**config.mk**
```make
export PLATFORM = asap7
export DESIGN_NAME = uart_tx_fifo
export DESIGN_NICKNAME = d
export VERILOG_FILES = /design/src/rtl/uart_tx_fifo_pkg.sv /design/src/rtl/sync_fifo.sv /design/src/rtl/uart_tx_fifo.sv
export SDC_FILE = /design/constraint.sdc
export NUM_CORES = 1
export LEC_CHECK = 0
export BUFFER_PORTS_ARGS = -buffer_cell BUFx2_ASAP7_75t_R
export CORE_ASPECT_RATIO = 1.1
export CORE_UTILIZATION = 45
export CORNER = BC
export DETAILED_ROUTE_END_ITERATION = 16
export SLEW_MARGIN = 20
export SYNTH_ARGS = -nofsm -noshare
export SYNTH_HDL_FRONTEND = slang
export SYNTH_SLANG_ARGS = --single-unit
```
**constraint.sdc**
```tcl
# times in ps, capacitances in fF
create_clock -name clk -period 250 [get_ports clk]
set_clock_uncertainty 5 [all_clocks]
set_input_delay 12.5 -clock clk [delete_from_list [all_inputs] [get_ports clk]]
set_output_delay 12.5 -clock clk [all_outputs]
set_load 2 [all_outputs]
```
**src/rtl/uart_tx_fifo_pkg.sv**
```systemverilog
// rtl/uart_tx_fifo_pkg.sv - shared UART TX definitions: MMIO addresses, FSM states, defaults
package uart_tx_fifo_pkg;

  localparam logic [31:0] UART_DATA_ADDR   = 32'h1000_0000;
  localparam logic [31:0] UART_STATUS_ADDR = 32'h1000_0004;

  localparam int DEFAULT_CLK_HZ = 12000000;
  localparam int DEFAULT_BAUD   = 115200;
  localparam int DEFAULT_DEPTH  = 8;

  typedef enum logic [1:0] {
    UART_IDLE  = 2'd0,
    UART_START = 2'd1,
    UART_DATA  = 2'd2,
    UART_STOP  = 2'd3
  } uart_state_t;

endpackage

```
**src/rtl/sync_fifo.sv**
```systemverilog
// rtl/sync_fifo.sv - synchronous FIFO with registered full/empty/level flags
module sync_fifo #(
  parameter int DEPTH = 8,
  parameter int WIDTH = 8,
  localparam int PW = $clog2(DEPTH),
  localparam int LW = $clog2(DEPTH) + 1
) (
  input  logic             clk,
  input  logic             rst,
  input  logic             push,
  input  logic [WIDTH-1:0] push_data,
  input  logic             pop,
  output logic [WIDTH-1:0] pop_data,
  output logic             full,
  output logic             empty,
  output logic [LW-1:0]    level
);

  logic [WIDTH-1:0] mem [DEPTH];
  logic [PW-1:0]    wr_ptr;
  logic [PW-1:0]    rd_ptr;
  logic             do_push;
  logic             do_pop;
  logic [LW-1:0]    level_next;

  // A push is taken when there is room, or when a pop frees a slot this cycle
  assign do_pop  = pop && !empty;
  assign do_push = push && (!full || do_pop);
  assign pop_data = mem[rd_ptr];

  // Occupancy after this cycle's push/pop
  always_comb begin
    level_next = level;
    if (do_push && !do_pop) begin
      level_next = level + LW'(1);
    end else if (!do_push && do_pop) begin
      level_next = level - LW'(1);
    end
  end

  // Storage array, no reset needed
  always_ff @(posedge clk) begin
    if (do_push) begin
      mem[wr_ptr] <= push_data;
    end
  end

  // Pointers wrap naturally at DEPTH; flags derived from the next level
  always_ff @(posedge clk or posedge rst) begin
    if (rst) begin
      wr_ptr <= '0;
      rd_ptr <= '0;
      level  <= '0;
      full   <= 1'b0;
      empty  <= 1'b1;
    end else begin
      if (do_push) wr_ptr <= wr_ptr + PW'(1);
      if (do_pop)  rd_ptr <= rd_ptr + PW'(1);
      level <= level_next;
      full  <= (level_next == LW'(DEPTH));
      empty <= (level_next == '0);
    end
  end

endmodule

```
**src/rtl/uart_tx_fifo.sv**
```systemverilog
// rtl/uart_tx_fifo.sv - buffered 8N1 UART transmitter for the MMIO data register
module uart_tx_fifo
  import uart_tx_fifo_pkg::*;
#(
  parameter int CLK_HZ = DEFAULT_CLK_HZ,
  parameter int BAUD   = DEFAULT_BAUD,
  parameter int DEPTH  = DEFAULT_DEPTH,
  localparam int LW = $clog2(DEPTH) + 1
) (
  input  logic          clk,
  input  logic          rst,
  input  logic          wr_en,
  input  logic [7:0]    wr_data,
  output logic          full,
  output logic          empty,
  output logic [LW-1:0] level,
  output logic          busy,
  output logic          overflow,
  output logic          uart_txd
);

  localparam int CLKS_PER_BIT = CLK_HZ / BAUD;
  localparam int BW = (CLKS_PER_BIT > 2) ? $clog2(CLKS_PER_BIT) : 1;

  uart_state_t   state_q, state_d;
  logic [BW-1:0] baud_q, baud_d;
  logic [2:0]    bit_q, bit_d;
  logic [7:0]    shift_q, shift_d;
  logic          txd_d;
  logic          baud_last;
  logic          pop;
  logic          wr_ok;
  logic [7:0]    head;

  sync_fifo #(.DEPTH(DEPTH), .WIDTH(8)) u_fifo (
    .clk       (clk),
    .rst       (rst),
    .push      (wr_ok),
    .push_data (wr_data),
    .pop       (pop),
    .pop_data  (head),
    .full      (full),
    .empty     (empty),
    .level     (level)
  );

  // Writes into a full FIFO only survive if the serializer pops in the same cycle
  assign wr_ok     = wr_en && (!full || pop);
  assign baud_last = (baud_q == BW'(CLKS_PER_BIT - 1));
  assign busy      = (state_q != UART_IDLE) || !empty;

  // Next-state, counters and shift register; STOP chains straight into START when data waits
  always_comb begin
    state_d = state_q;
    baud_d  = baud_q;
    bit_d   = bit_q;
    shift_d = shift_q;
    pop     = 1'b0;
    case (state_q)
      UART_IDLE: begin
        if (!empty) begin
          pop     = 1'b1;
          shift_d = head;
          state_d = UART_START;
          baud_d  = '0;
          bit_d   = '0;
        end
      end
      UART_START: begin
        if (baud_last) begin
          state_d = UART_DATA;
          baud_d  = '0;
          bit_d   = '0;
        end else begin
          baud_d = baud_q + BW'(1);
        end
      end
      UART_DATA: begin
        if (baud_last) begin
          baud_d  = '0;
          shift_d = {1'b0, shift_q[7:1]};
          if (bit_q == 3'd7) begin
            state_d = UART_STOP;
          end else begin
            bit_d = bit_q + 3'd1;
          end
        end else begin
          baud_d = baud_q + BW'(1);
        end
      end
      UART_STOP: begin
        if (baud_last) begin
          baud_d = '0;
          if (!empty) begin
            pop     = 1'b1;
            shift_d = head;
            state_d = UART_START;
            bit_d   = '0;
          end else begin
            state_d = UART_IDLE;
          end
        end else begin
          baud_d = baud_q + BW'(1);
        end
      end
      default: state_d = UART_IDLE;
    endcase
  end

  // Line level follows the state being entered so uart_txd can be a flop
  always_comb begin
    txd_d = 1'b1;
    case (state_d)
      UART_START: txd_d = 1'b0;
      UART_DATA:  txd_d = shift_d[0];
      default:    txd_d = 1'b1;
    endcase
  end

  // Serializer registers and sticky overflow
  always_ff @(posedge clk or posedge rst) begin
    if (rst) begin
      state_q  <= UART_IDLE;
      baud_q   <= '0;
      bit_q    <= '0;
      shift_q  <= '0;
      uart_txd <= 1'b1;
      overflow <= 1'b0;
    end else begin
      state_q  <= state_d;
      baud_q   <= baud_d;
      bit_q    <= bit_d;
      shift_q  <= shift_d;
      uart_txd <= txd_d;
      if (wr_en && !wr_ok) overflow <= 1'b1;
    end
  end

endmodule
```
# ---- After elaboration in Yosys (flattened, before gate mapping)
# Memories as Yosys holds them, arrays and structs flattened.
# Index checks and enable logic that the tools add are counted.
dict set report word_totals {
  latch_bits 0
  ram_bits 64
  inputBits 11
  elab_cells 81
  regBits 34
  memories 1
  output_inout_bits 9
  mem_bits_ro 0
}
dict set report op_classes {
  n_reduce_logical 21
  muxes 28
  bitwise 0
  eq_ne 13
  addsub 6
  div 0
  n_mul 0
  shifts 0
  order_cmp 0
}
# name words width rd rd_ports_with_merged_regs write_ports line
set mem_list {}
lappend mem_list {u_fifo.mem 8 8 1 0 1 sync_fifo.sv:19} ;# logic [WIDTH-1:0] mem [DEPTH];
# cell n
set ops {}
lappend ops {{8-bit 2-to-1 mux} 3}
lappend ops {{8-bit case mux with 3 select lines} 1}
lappend ops {{3-bit 2-to-1 mux} 5}
lappend ops {{7-bit 2-to-1 mux} 2}
lappend ops {{7-bit case mux with 2 select lines} 1}
lappend ops {{3-bit case mux with 4 select lines} 1}
lappend ops {{2-bit 2-to-1 mux} 5}
lappend ops {{2-bit inequality test, second input constant} 5}
lappend ops {{3-bit by 1-bit adder with 3-bit output, second input constant} 3}
lappend ops {{4-bit 2-to-1 mux} 2}
lappend ops {{2-bit case mux with 4 select lines} 1}
lappend ops {{7-bit by 1-bit adder with 7-bit output, second input constant} 1}
lappend ops {{7-bit == test, second input constant} 1}
lappend ops {{2-bit == test, second input constant} 3}
lappend ops {{1-bit logical AND} 6}
lappend ops {{1-bit zero test} 5}
lappend ops {{1-bit 2-to-1 mux} 5}
lappend ops {{4-bit by 1-bit adder with 4-bit output, second input constant} 1}
lappend ops {{2-bit by 1-bit == test with 1-bit output, second input constant} 2}
lappend ops {{4-bit == test, second input constant} 1}
lappend ops {{4-bit zero test} 1}
lappend ops {{1-bit case mux with 2 select lines} 2}
lappend ops {{4-bit AND reduction} 1}
lappend ops {{4-bit by 1-bit subtractor with 4-bit output, second input constant} 1}
lappend ops {{other kinds (7)} 9}

# ---- Depth between registers and ports, before layout
# Gate-level depths: netlist (run 1).
dict set report logic_depth {
  word_depth 11
  ltp_mapped 8
  mapped_depth_nobuf 6
}

# ---- Modules after synthesis
# Synthesis (run 1) repeated with hierarchy kept, for this count alone.
dict set report hier_totals {
  hier_cells 521
  hier_area_um2 72.623
}
# mod instances seq_area_each_um2 area_each_um2 cells_per_inst
set modules_own_cells {}
lappend modules_own_cells {sync_fifo 1 23.211 53.975 391}
lappend modules_own_cells {uart_tx_fifo 1 8.340 18.648 130}

# ---- Worst setup path after synthesis (run 1)
# Ideal clock, no wire load.
dict set report synth_timing {
  kind {register to register}
  start {register baud_q[1]}
  end {memory u_fifo.mem[7][0]}
  arrival_ps 217.0
  stages_incl_launch_ff 8
  path_buffers 2
  path_slack_ps 12.9
  synth_period_minus_slack_ps 237.1
  t_required_ps 229.9
  setup_ps 15.1
  cell_sequence {DFFASRHQNx1 > OR3x1 > OR5x1 > OAI21x1 > BUFx3 > AND3x1 > BUFx2 > OA21x2}
}
dict set report synth_between {
  elab_chain_len 8
  word_cells_on_any_way 10
  classes_between {eq/ne (1); mux (4); reduce/logical (5)}
}
# item line
set synth_lines {}
lappend synth_lines {{start: declaration} uart_tx_fifo.sv:26} ;# logic [BW-1:0] baud_q, baud_d;
lappend synth_lines {{start signal: assignment} uart_tx_fifo.sv:131} ;# baud_q <= baud_d;
lappend synth_lines {{7-bit == test *} uart_tx_fifo.sv:49} ;# assign baud_last = (baud_q == BW'(CLKS_PER_BIT - 1));
lappend synth_lines {{1-bit 2-to-1 mux *} uart_tx_fifo.sv:92} ;# if (baud_last) begin
lappend synth_lines {{1-bit case mux with 2 select lines *} uart_tx_fifo.sv:59} ;# case (state_q)
lappend synth_lines {{1-bit logical OR / 1-bit logical AND (equally long branches)} {uart_tx_fifo.sv:48, sync_fifo.sv:27}}
lappend synth_lines {{1-bit logical AND / 1-bit logical OR (equally long branches)} {uart_tx_fifo.sv:48, sync_fifo.sv:28}}
lappend synth_lines {{1-bit logical AND *} sync_fifo.sv:28} ;# assign do_push = push && (!full || do_pop);
lappend synth_lines {{1-bit 2-to-1 mux *} sync_fifo.sv:43} ;# if (do_push) begin
lappend synth_lines {{1-bit 2-to-1 mux (not written as such) *} sync_fifo.sv:44} ;# mem[wr_ptr] <= push_data;
lappend synth_lines {{end: declaration} sync_fifo.sv:19}
# Every way passes the cells marked *; elsewhere a longest branch is shown, timed or not.

# ---- Worst setup path in the final report (run 1)
dict set report layout_timing {
  start {register baud_q[2]}
  end {memory u_fifo.mem[2][1]}
}
# Same word-level chain as after synthesis.

==> results of run 1 <==
## synth_stat cells, types with 7 or more instances
cell,n,share of area
XNOR2x2,7,0.014
AND4x1,17,0.022
DFFASRHQNx1,34,0.17
NAND2x1,48,0.054
DFFHQNx1,64,0.24
OR3x1,30,0.034
OAI21x1,10,0.015
AND3x1,30,0.034
AND2x2,14,0.016
NOR2x1,11,0.012
INVx1,95,0.053
BUFx2,34,0.032
OR4x1,44,0.058
OA21x2,52,0.068
AO21x1,42,0.047
AO32x1,8,0.012
OA211x2,37,0.055
## layer usage
metal,part of all wire,GRT usage,up-vias
M7,0,0,-
M6,0,0,0
M5,0.017,0.0231,0
M4,0.064,0.0145,23
M3,0.51,0.185,258
M2,0.40,0.208,3193
M1,-,-,2258
## layout make-up
cell class	instances	area share
tie cells	34	0.0171
clock buffers	11	0.0206
clock inverters	4	0.00419
inverters	96	0.0484
repair buffers	72	0.0717
flip-flops and latches	98	0.362
well taps	100	0.0335
multi-input cells	379	0.442
## worst max-delay path, cell delays in order (launching register included)
cell and delay, ps:
DFFASRHQNx1 46, OR3x1 27, OR5x1 44, OA211x2 30
BUFx6f 18, NOR3x1 33, OA21x2 23
## worst paths after layout
kind                       slack (ps)  cells after the start                to              from
setup / recovery                -0.08                      6  u_fifo.mem[2][1]         baud_q[2]
hold / removal                      3                      4  u_fifo.mem[5][1]        wr_data[1]
setup reg to reg                -0.08                      6  u_fifo.mem[2][1]         baud_q[2]
hold reg to reg                    40                      2  u_fifo.mem[3][1]  u_fifo.mem[3][1]
max in group asynchronous         200                      6          uart_txd               rst
min in group asynchronous          10                      6  u_fifo.wr_ptr[2]               rst
## cells by family (layout without fill, tap and decap cells)
group,count (synthesis),count (layout),share of synthesized area
AND/OR/NAND/NOR,210,210,0.256
XOR/XNOR,7,7,0.0144
AO/OA/AOI/OAI,162,162,0.225
other,1,34,0.000562
buffers and inverters,138,183,0.0988
flip-flops,98,98,0.406
## power breakdown
group	internal, mW	total [mW]	switching [mW]
Clock	0.204	0.419	0.215
Sequential	1.03	1.22	0.192
Combinational	0.773	1.54	0.763
Total	2.01	3.18	1.17
## stage by stage
step                setup TNS (ps)  std cells  worst slack, ps
detailed placement               0        754             6.91
global placement                 0        754             9.85
CTS                              0        792             8.72
finish                      -0.152        794          -0.0837
global route                 -28.2        794            -2.32
floorplan                        0        649             12.9
## timing repair
| item | in CTS | in global routing |
|---|---|---|
| endpoints found under the setup margin | 0 | 16 |
| hold buffers | 23 | 2 |
| endpoints found under the hold margin | 70 | 2 |
## sequential cells by signal (all words and copies together) (netlist names), 2 cells and up
name	flops
u_fifo.rd_ptr	3
u_fifo.mem	64
state_q	2
baud_q	7
u_fifo.level	4
bit_q	3
shift_q	8
u_fifo.wr_ptr	3
==> qor.yml, run 1 <==
clocking:
  insertion_delay_ps: 50
  cts_setup_buffers: 0
  cts_tree: "built"
  cts_buffers: 9
  root_buffer: "BUFx4"
  cts_resized: 0
  h-tree-depth: 3
  clock-sinks: 98
  clkSlewWorstSetupHoldPaths_ps: 23
  clock_tree.buffer_depth: 2
finish:
  finish.utilization: 0.517
  antennaDiodeCount: 0
  layout.cells.most_common: "INVx1"
  final_cell_mix: "95 x INVx1, 64 x DFFHQNx1, 52 x OA21x2"
  multiInputGateArea_um2: 38.5
  fillers: 897
  finalInstanceArea_um2: 87.1
  area_delta_synth_final_pct: 11.9
  nets: 701
  regArea_um2: 31.6
  drive_above_1_share: 0.295
logic_synthesis:
  yosysWarnings: 1
  synth.distinct_cells: 33
  yosysSeqAreaShare: 0.406
  ys_ff_latch: 98
  syn_area_um2: 77.8
  syn_area_per_cell_um2: 0.126
  ys.flop_type: "DFFHQNx1"
  async_flop_share: 0.347
  syn_inst: 616
grt:
  grt_start_max_net_pins: 61
  grt_pass1_vias: 5195
  grt_usage: 0.0888
  gr-total-overflow: 0
  grt_pass1_wl_um: 2590
setup_path:
  crit_type: "register to register"
  startpoint_type: "register"
  cp.arrival_ps: 287
  worstPathRequired_ps: 287
  endpoint_kind: "register"
  crit_fanout: 30
die:
  design.core.area_um2: 168
  dieArea_um2: 229
  die_h_um: 15.8
  boundaryPins: 20
  rows: 50
  floorplan.initialDensity: 0.462
  die_w_um: 14.5
detailed_routing:
  vias: 5732
  vias_per_cell: 7.22
  wl_per_cell_um: 2.08
  wl_m4_um: 106
  wl_m3_um: 849
  detail_route.first_pass.iterations: 4
  dr.first_iter.drc_count: 121
  route.detailed.drc: 0
  wl_um: 1650
  ant_nets: 0
  wirelength_m2_um: 665
hold_path:
  min_path_type: "input pin to register"
timing:
  rsz0062_at_grt: "yes"
  slew_viol_final: 0
  fmax_mhz: 4000
  fin_crit_ps: 250
  holdWs_ps: 2.69
  hold_viol: 0
  period_share: 1.00
  slew_headroom: 0.695
  fin_ws_ps: -0.0837
  tightest_slew_ps: 97.7
  setup_viol: 2
power:
  p_leak_nw: 49.2
  power_mw: 3.18
  p_per_area_nw_per_um2: 36500
  ir_drop_mv: 7.12
flow_run:
  maxCapViolations: 0
placed_design:
  dpl_cell_area_um2: 83.1
  port-buffer-count: 19
  place_congestion: 0.577
  place_hpwl_um: 1140
run_status:
  violations: "setup timing"
  status: "complete, but fails checks"
(Power assumes the default switching activity.)
==> inputs of run 2 (changes only) <==
REMOVE_ABC_BUFFERS = 1   (was default)
SYNTH_HIERARCHICAL = 1   (was default)
SYNTH_MINIMUM_KEEP_SIZE = 0   (was default)
==> run 2 against run 1 <==
The run still ends with setup timing unresolved. Register-to-register slack got worse by 5 ps. Critical path depth increased by 3. Via count decreased by 15%. Non-clock buffer count increased by 30. Fmax decreased by 2.0%. Critical path type unchanged. Highest routed layer unchanged.
==> qor.yml, run 2 <==
timing:
  fin_ws_ps: -5.31  # -5.22 ps
  hold_viol: 0  # unchanged
  slew_viol_final: 0  # unchanged
  slew_headroom: 0.790  # +0.0950
  tightest_slew_ps: 67.3  # -30.4 ps
  fmax_mhz: 3920  # -2.0%
  fin_crit_ps: 255  # +5.22 ps
  setup_viol: 19  # +17
  period_share: 1.02  # +0.0209
  finalSetupTns_ps: -36.5  # -36.3 ps
  holdWs_ps: 1.80  # -0.888 ps
  rsz0062_at_grt: "yes"
finish:
  largest_reg_flops: 64  # unchanged
  largest-register: "u_fifo/mem"
  antennaDiodeCount: 0  # unchanged
  layout.cells.most_common: "NAND2x1"
  final_cell_mix: "83 x NAND2x1, 64 x DFFHQNx1, 59 x OA21x2"
  area_delta_synth_final_pct: 15.5
  final_cells: 740  # -6.8%
  drive_above_1_share: 0.400  # +0.105
  top_regs: "u_fifo/mem x64, shift_q x8, baud_q x7"
  nets: 648  # -7.6%
logic_synthesis:
  synth.largest_area_cell: "DFFHQNx1"
  async_flop_share: 0.347  # unchanged
  synth_most_common_cell: "NAND2x1"
  syn_area_per_cell_um2: 0.139  # +10%
  ys_ff_latch: 98  # unchanged
  syn_area_um2: 72.6  # -6.6%
  syn_inst: 521  # -15%
  yosysWarnings: 33  # +32
  synth.distinct_cells: 38  # +15%
  ys.flop_type: "DFFHQNx1"
  yosys-top-cells-area: "DFFHQNx1 26%, DFFASRHQNx1 18%, NAND2x1 11%"
  synth.top_cell.area_share: 0.257  # +0.0170
  yosysSeqAreaShare: 0.434  # +0.0288
  synthTopCellsByCount: "90 x NAND2x1, 64 x DFFHQNx1, 59 x OA21x2"
detailed_routing:
  wl_m3_um: 709  # -16%
  wl_per_cell_um: 1.82  # -12%
  top_layer: "M5"
  detail_route.first_pass.iterations: 3  # -1
  vias: 4894  # -15%
  dr.first_iter.drc_count: 88  # -27%
  wirelength_m2_um: 548  # -18%
  vias_per_cell: 6.61  # -8.4%
  ant_nets: 0  # unchanged
  route.detailed.drc: 0  # unchanged
  wl_um: 1350  # -18%
  wl_m4_um: 64  # -40%
setup_path:
  slowest_stage: "DFFASRHQNx1"
  worstPathRequired_ps: 286  # about the same
  crit_type: "register to register"
  cp.arrival_ps: 291  # +4 ps
  crit_buf_inv: 2  # +1
  cp_cell_sequence: "NOR3x2, AND5x1, OA21x2, OA21x2, INVx5, OR5x1, BUFx6f, NAND2x1, OA21x2"
  max_stage_delay_ps: 54  # +8 ps
  startpoint_type: "register"
  cp_top_family: "simple AND/OR/NAND/NOR gates"
  endpoint_kind: "register"
  cpMostUsedCell: "OA21x2"
  crit_fanout: 12  # -60%
placed_design:
  place_hpwl_um: 943  # -17%
  port-buffer-count: 19  # unchanged
  place_congestion: 0.534  # -7.5%
  dp_cells: 690  # -8.5%
clocking:
  insertion_delay_ps: 50  # about the same
  h-tree-depth: 3  # unchanged
  clock_tree.buffer_depth: 2  # unchanged
  cts_tree: "built"
  clock-sinks: 98  # unchanged
  cts_buffers: 9  # unchanged
  root_buffer: "BUFx4"
  clkSlewWorstSetupHoldPaths_ps: 23  # about the same
hold_path:
  min_path_type: "input pin to register"
power:
  ir_drop_mv: 5.24  # -26%
  p_leak_nw: 54.9  # +11%
  p_per_area_nw_per_um2: 28500  # -22%
die:
  dieArea_um2: 216  # -5.8%
  boundaryPins: 20  # unchanged
  die_h_um: 15.3  # -2.9%
  design.core.area_um2: 159  # -5.4%
  floorplan.initialDensity: 0.456  # -0.00598
  die_w_um: 14.1  # -2.9%
  rows: 49  # -2.0%
grt:
  grt_start_max_net_pins: 29  # -52%
  gr-total-overflow: 0  # unchanged
  grt_usage: 0.0794  # -0.00940
  grt_pass1_vias: 4617  # -11%
  grt_pass1_wl_um: 2170  # -16%
flow_run:
  maxCapViolations: 0  # unchanged
run_status:
  status: "complete, but fails checks"
  violations: "setup timing"
-- run 2: area by class of cell --
| cell class | instances | area [um2] |
|---|---|---|
| Timing Repair Buffer | 102 | 9.04 |
| Inverter | 56 | 2.51 |
| Tap cell | 98 | 2.86 |
| Tie cell | 34 | 1.49 |
| Fill cell | 854 | 75.4 |
| Sequential cell | 98 | 31.6 |
| Multi-Input combinational cell | 336 | 34.6 |
| Clock buffer | 13 | 1.57 |
| Clock inverter | 3 | 0.248 |
-- run 2: timing repair --
| action | in CTS | in global routing |
|---|---|---|
| setup endpoints to repair | 28 | 62 |
| hold buffers | 25 | 0 |
| cloned | 1 | 2 |
| hold endpoints to repair | 99 | 0 |
| pin swaps | 2 | 4 |
| gates resized for setup | 2 | 11 |
| setup buffers | 5 | 1 |
-- run 2: final timing paths --
path	to	startpoint	cells after the start	slack, ps
setup / recovery	u_fifo/mem[2][6]	baud_q[1]	9	-5
hold / removal	u_fifo/mem[0][1]	wr_data[1]	4	2
setup reg to reg	u_fifo/mem[2][6]	baud_q[1]	9	-5
hold reg to reg	bit_q[2]	bit_q[2]	1	35
max in group asynchronous	uart_txd	rst	8	172
min in group asynchronous	u_fifo/empty	rst	7	14
-- run 2: metrics by stage --
stage / instance area (um2) / total power, mW / worst slack [ps] / util
2_1_floorplan: 69.8 / 1.83 / -105 / -
3_5_place_dp: 78.8 / 2.00 / -5.69 / 0.495
6_report: 83.9 / 2.39 / -5.31 / 0.527
3_3_place_gp: 78.8 / 1.99 / -4.39 / 0.495
5_1_grt: 83.9 / 2.47 / -9.20 / 0.527
4_1_cts: 83.2 / 2.38 / -2.78 / 0.522
-- run 2: cells by family (layout without fill, tap and decap cells) --
logic type,after synthesis,count (layout),synth area share
buffers and inverters,85,174,0.0930
other,2,34,0.00120
and+or+nand+nor,174,174,0.229
AOI/OAI and AO/OA,151,151,0.218
xor gates and xnor gates,11,11,0.0243
DFF,98,98,0.434
-- run 2: tightest hold or removal path: cells and delay by family --
family                 cells  cell delay (ps)
AOI/OAI and AO/OA          1               17
buffers and inverters      3               40
-- run 2: metal layers --
layer / track usage / vias to the layer above
M1: - / 1953
M3: 0.174 / 196
M4: 0.0151 / 30
M5: 0.0235 / 0
M7: 0 / -
M6: 0 / 0
M2: 0.171 / 2715
-- run 2: where the power goes --
part	switching [mW]	internal, mW	total, mW
clock	0.201	0.162	0.363
sequential	0.190	0.925	1.11
combinational	0.366	0.551	0.917
total	0.757	1.64	2.39
==> inputs of run 3 (changes only) <==
PLACE_DENSITY = 0.63   (was default)
clock period = 270 ps   (was 250 ps; I/O delays follow)
==> run 3 against run 2 <==
The flow now finishes without violations. Clock power fell by 9.4%. Register-to-register slack better by 16 ps. Routed wire length is 5.9% lower. Count of clock-buffer cells in the layout did not move. Final cell count shrank 2.6%. Fmax down 1.5%. Via count fell by 3.2%. Sequential cell count is the same. First-iteration DRC count increased by 22%. Largest power group unchanged.
==> qor.yml, run 3 (synthesized netlist as in run 2, its figures left out) <==
run_status:
  status: "complete, no violations"
setup_path:
  startpoint_type: "register"
  regToRegSetupSlack_ps: 11  # +16 ps
  crit_type: "register to register"
  cp.arrival_ps: 296  # +5 ps
  crit_fanout: 12  # unchanged
  endpoint_kind: "register"
  rr_worst_depth: 9  # unchanged
  worstPathRequired_ps: 307  # +21 ps
finish:
  final_cell_mix: "90 x NAND2x1, 64 x DFFHQNx1, 59 x OA21x2"
  layout.cells.most_common: "NAND2x1"
  antennaDiodeCount: 0  # unchanged
  finish.utilization: 0.512  # -0.0143
  area_delta_synth_final_pct: 12.4
  nets: 629  # -2.9%
  largest-register: "u_fifo/mem"
  top_regs: "u_fifo/mem x64, shift_q x8, baud_q x7"
  fillers: 844  # -1.2%
  drive_above_1_share: 0.371  # -0.0295
  largest_reg_flops: 64  # unchanged
placed_design:
  port-buffer-count: 19  # unchanged
  place_hpwl_um: 925  # -1.9%
  place_congestion: 0.560  # +4.9%
detailed_routing:
  vias_per_cell: 6.57  # -0.68%
  wl_um: 1270  # -5.9%
  detail_route.first_pass.iterations: 3  # unchanged
  ant_nets: 0  # unchanged
  route.detailed.drc: 0  # unchanged
  vias: 4736  # -3.2%
  wl_m3_um: 678  # -4.4%
  wl_per_cell_um: 1.76  # -3.4%
  wirelength_m2_um: 504  # -8.0%
  dr.first_iter.drc_count: 107  # +22%
  wl_m4_um: 59  # -7.8%
grt:
  grt_usage: 0.0763  # -0.00313
  grt_pass1_wl_um: 2090  # -3.7%
  gr-total-overflow: 0  # unchanged
  grt_start_max_net_pins: 57  # +97%
  grt_pass1_vias: 4510  # -2.3%
clocking:
  h-tree-depth: 3  # unchanged
  cts_buffers: 9  # unchanged
  cts_resized: 0  # -2
  root_buffer: "BUFx4"
  clock_tree.buffer_depth: 2  # unchanged
  clock-sinks: 98  # unchanged
  clkSlewWorstSetupHoldPaths_ps: 21  # about the same
  cts_tree: "built"
  insertion_delay_ps: 50  # about the same
power:
  p_leak_nw: 51.5  # -6.1%
  ir_drop_mv: 5.98  # +14%
  power_mw: 2.17  # -9.5%
  p_per_area_nw_per_um2: 26500  # -7.0%
die:
  design.core.area_um2: 159  # unchanged
  boundaryPins: 20  # unchanged
  die_w_um: 14.1  # unchanged
  die_h_um: 15.3  # unchanged
  dieArea_um2: 216  # unchanged
  rows: 49  # unchanged
  floorplan.initialDensity: 0.456  # unchanged
timing:
  tightest_slew_ps: 104  # +36.4 ps
  setup_viol: 0  # -19
  period_share: 0.960  # -0.0613
  rsz0062_at_grt: "no"
  hold_viol: 0  # unchanged
  slew_headroom: 0.676  # -0.114
  slew_viol_final: 0  # unchanged
  holdWs_ps: 2.62  # +0.824 ps
  fin_crit_ps: 259  # +3.88 ps
  fmax_mhz: 3860  # -1.5%
hold_path:
  min_path_type: "input pin to async pin"
flow_run:
  maxCapViolations: 0  # unchanged
run 3: final cells by class:
type / instances / area [um2] / share of cell area
multi-input cells: 336 / 34.2 / 0.419
inverters: 56 / 2.51 / 0.0307
flip-flops and latches: 98 / 31.6 / 0.386
clock inverters: 3 / 0.262 / 0.00321
clock buffers: 13 / 1.52 / 0.0186
tie cells: 34 / 1.49 / 0.0182
well taps: 98 / 2.86 / 0.0350
repair buffers: 83 / 7.22 / 0.0884
run 3: repair_timing:
item,4_1_cts,5_1_grt
setup buffers,0,0
hold buffers,24,0
hold endpoints to repair,99,0
setup endpoints to repair,0,0
run 3: final timing paths:
check | startpoint | end
setup / recovery | baud_q[5] | u_fifo/mem[1][2]
hold / removal | rst | u_fifo/empty
setup reg to reg | baud_q[5] | u_fifo/mem[1][2]
hold reg to reg | bit_q[2] | bit_q[2]
max in group asynchronous | rst | uart_txd
min in group clk | wr_data[7] | u_fifo/mem[4][7]
run 3: report_power, final:
part / total, mW / internal [mW] / switching (mW) / leakage, nW
registers: 1.03 / 0.856 / 0.172 / 13.2
logic: 0.809 / 0.483 / 0.326 / 37.0
clock network: 0.329 / 0.142 / 0.187 / 1.39
run 3: routing by layer:
layer  GRT usage  vias to the layer above  share of wire
M5        0.0255                        0          0.022
M4        0.0140                       24          0.046
M7             0                        -              0
M3         0.168                      159           0.53
M6             0                        0              0
M1             -                     1915              -
M2         0.162                     2638           0.40
run 3: worst max-delay path: stages (launching register included):
cell and delay, ps:
DFFASRHQNx1 47, NOR2x1 21, AND5x1 33, OA21x2 20
OA21x2 25, NAND2x1 11, OR4x2 37, BUFx6f 18
NAND2x1 11, OA21x2 16
run 3: per-stage QoR:
step | instances | setup WS, ps | instance area [um2] | TNS, ps
after global routing | 721 | 5.51 | 81.6 | 0
after detailed placement | 681 | 11.7 | 78.1 | 0
final | 721 | 10.8 | 81.6 | 0
after CTS | 721 | 11.2 | 81.6 | 0
after floorplan | 524 | -85.0 | 69.8 | -2066
after global placement | 681 | 13.2 | 78.1 | 0
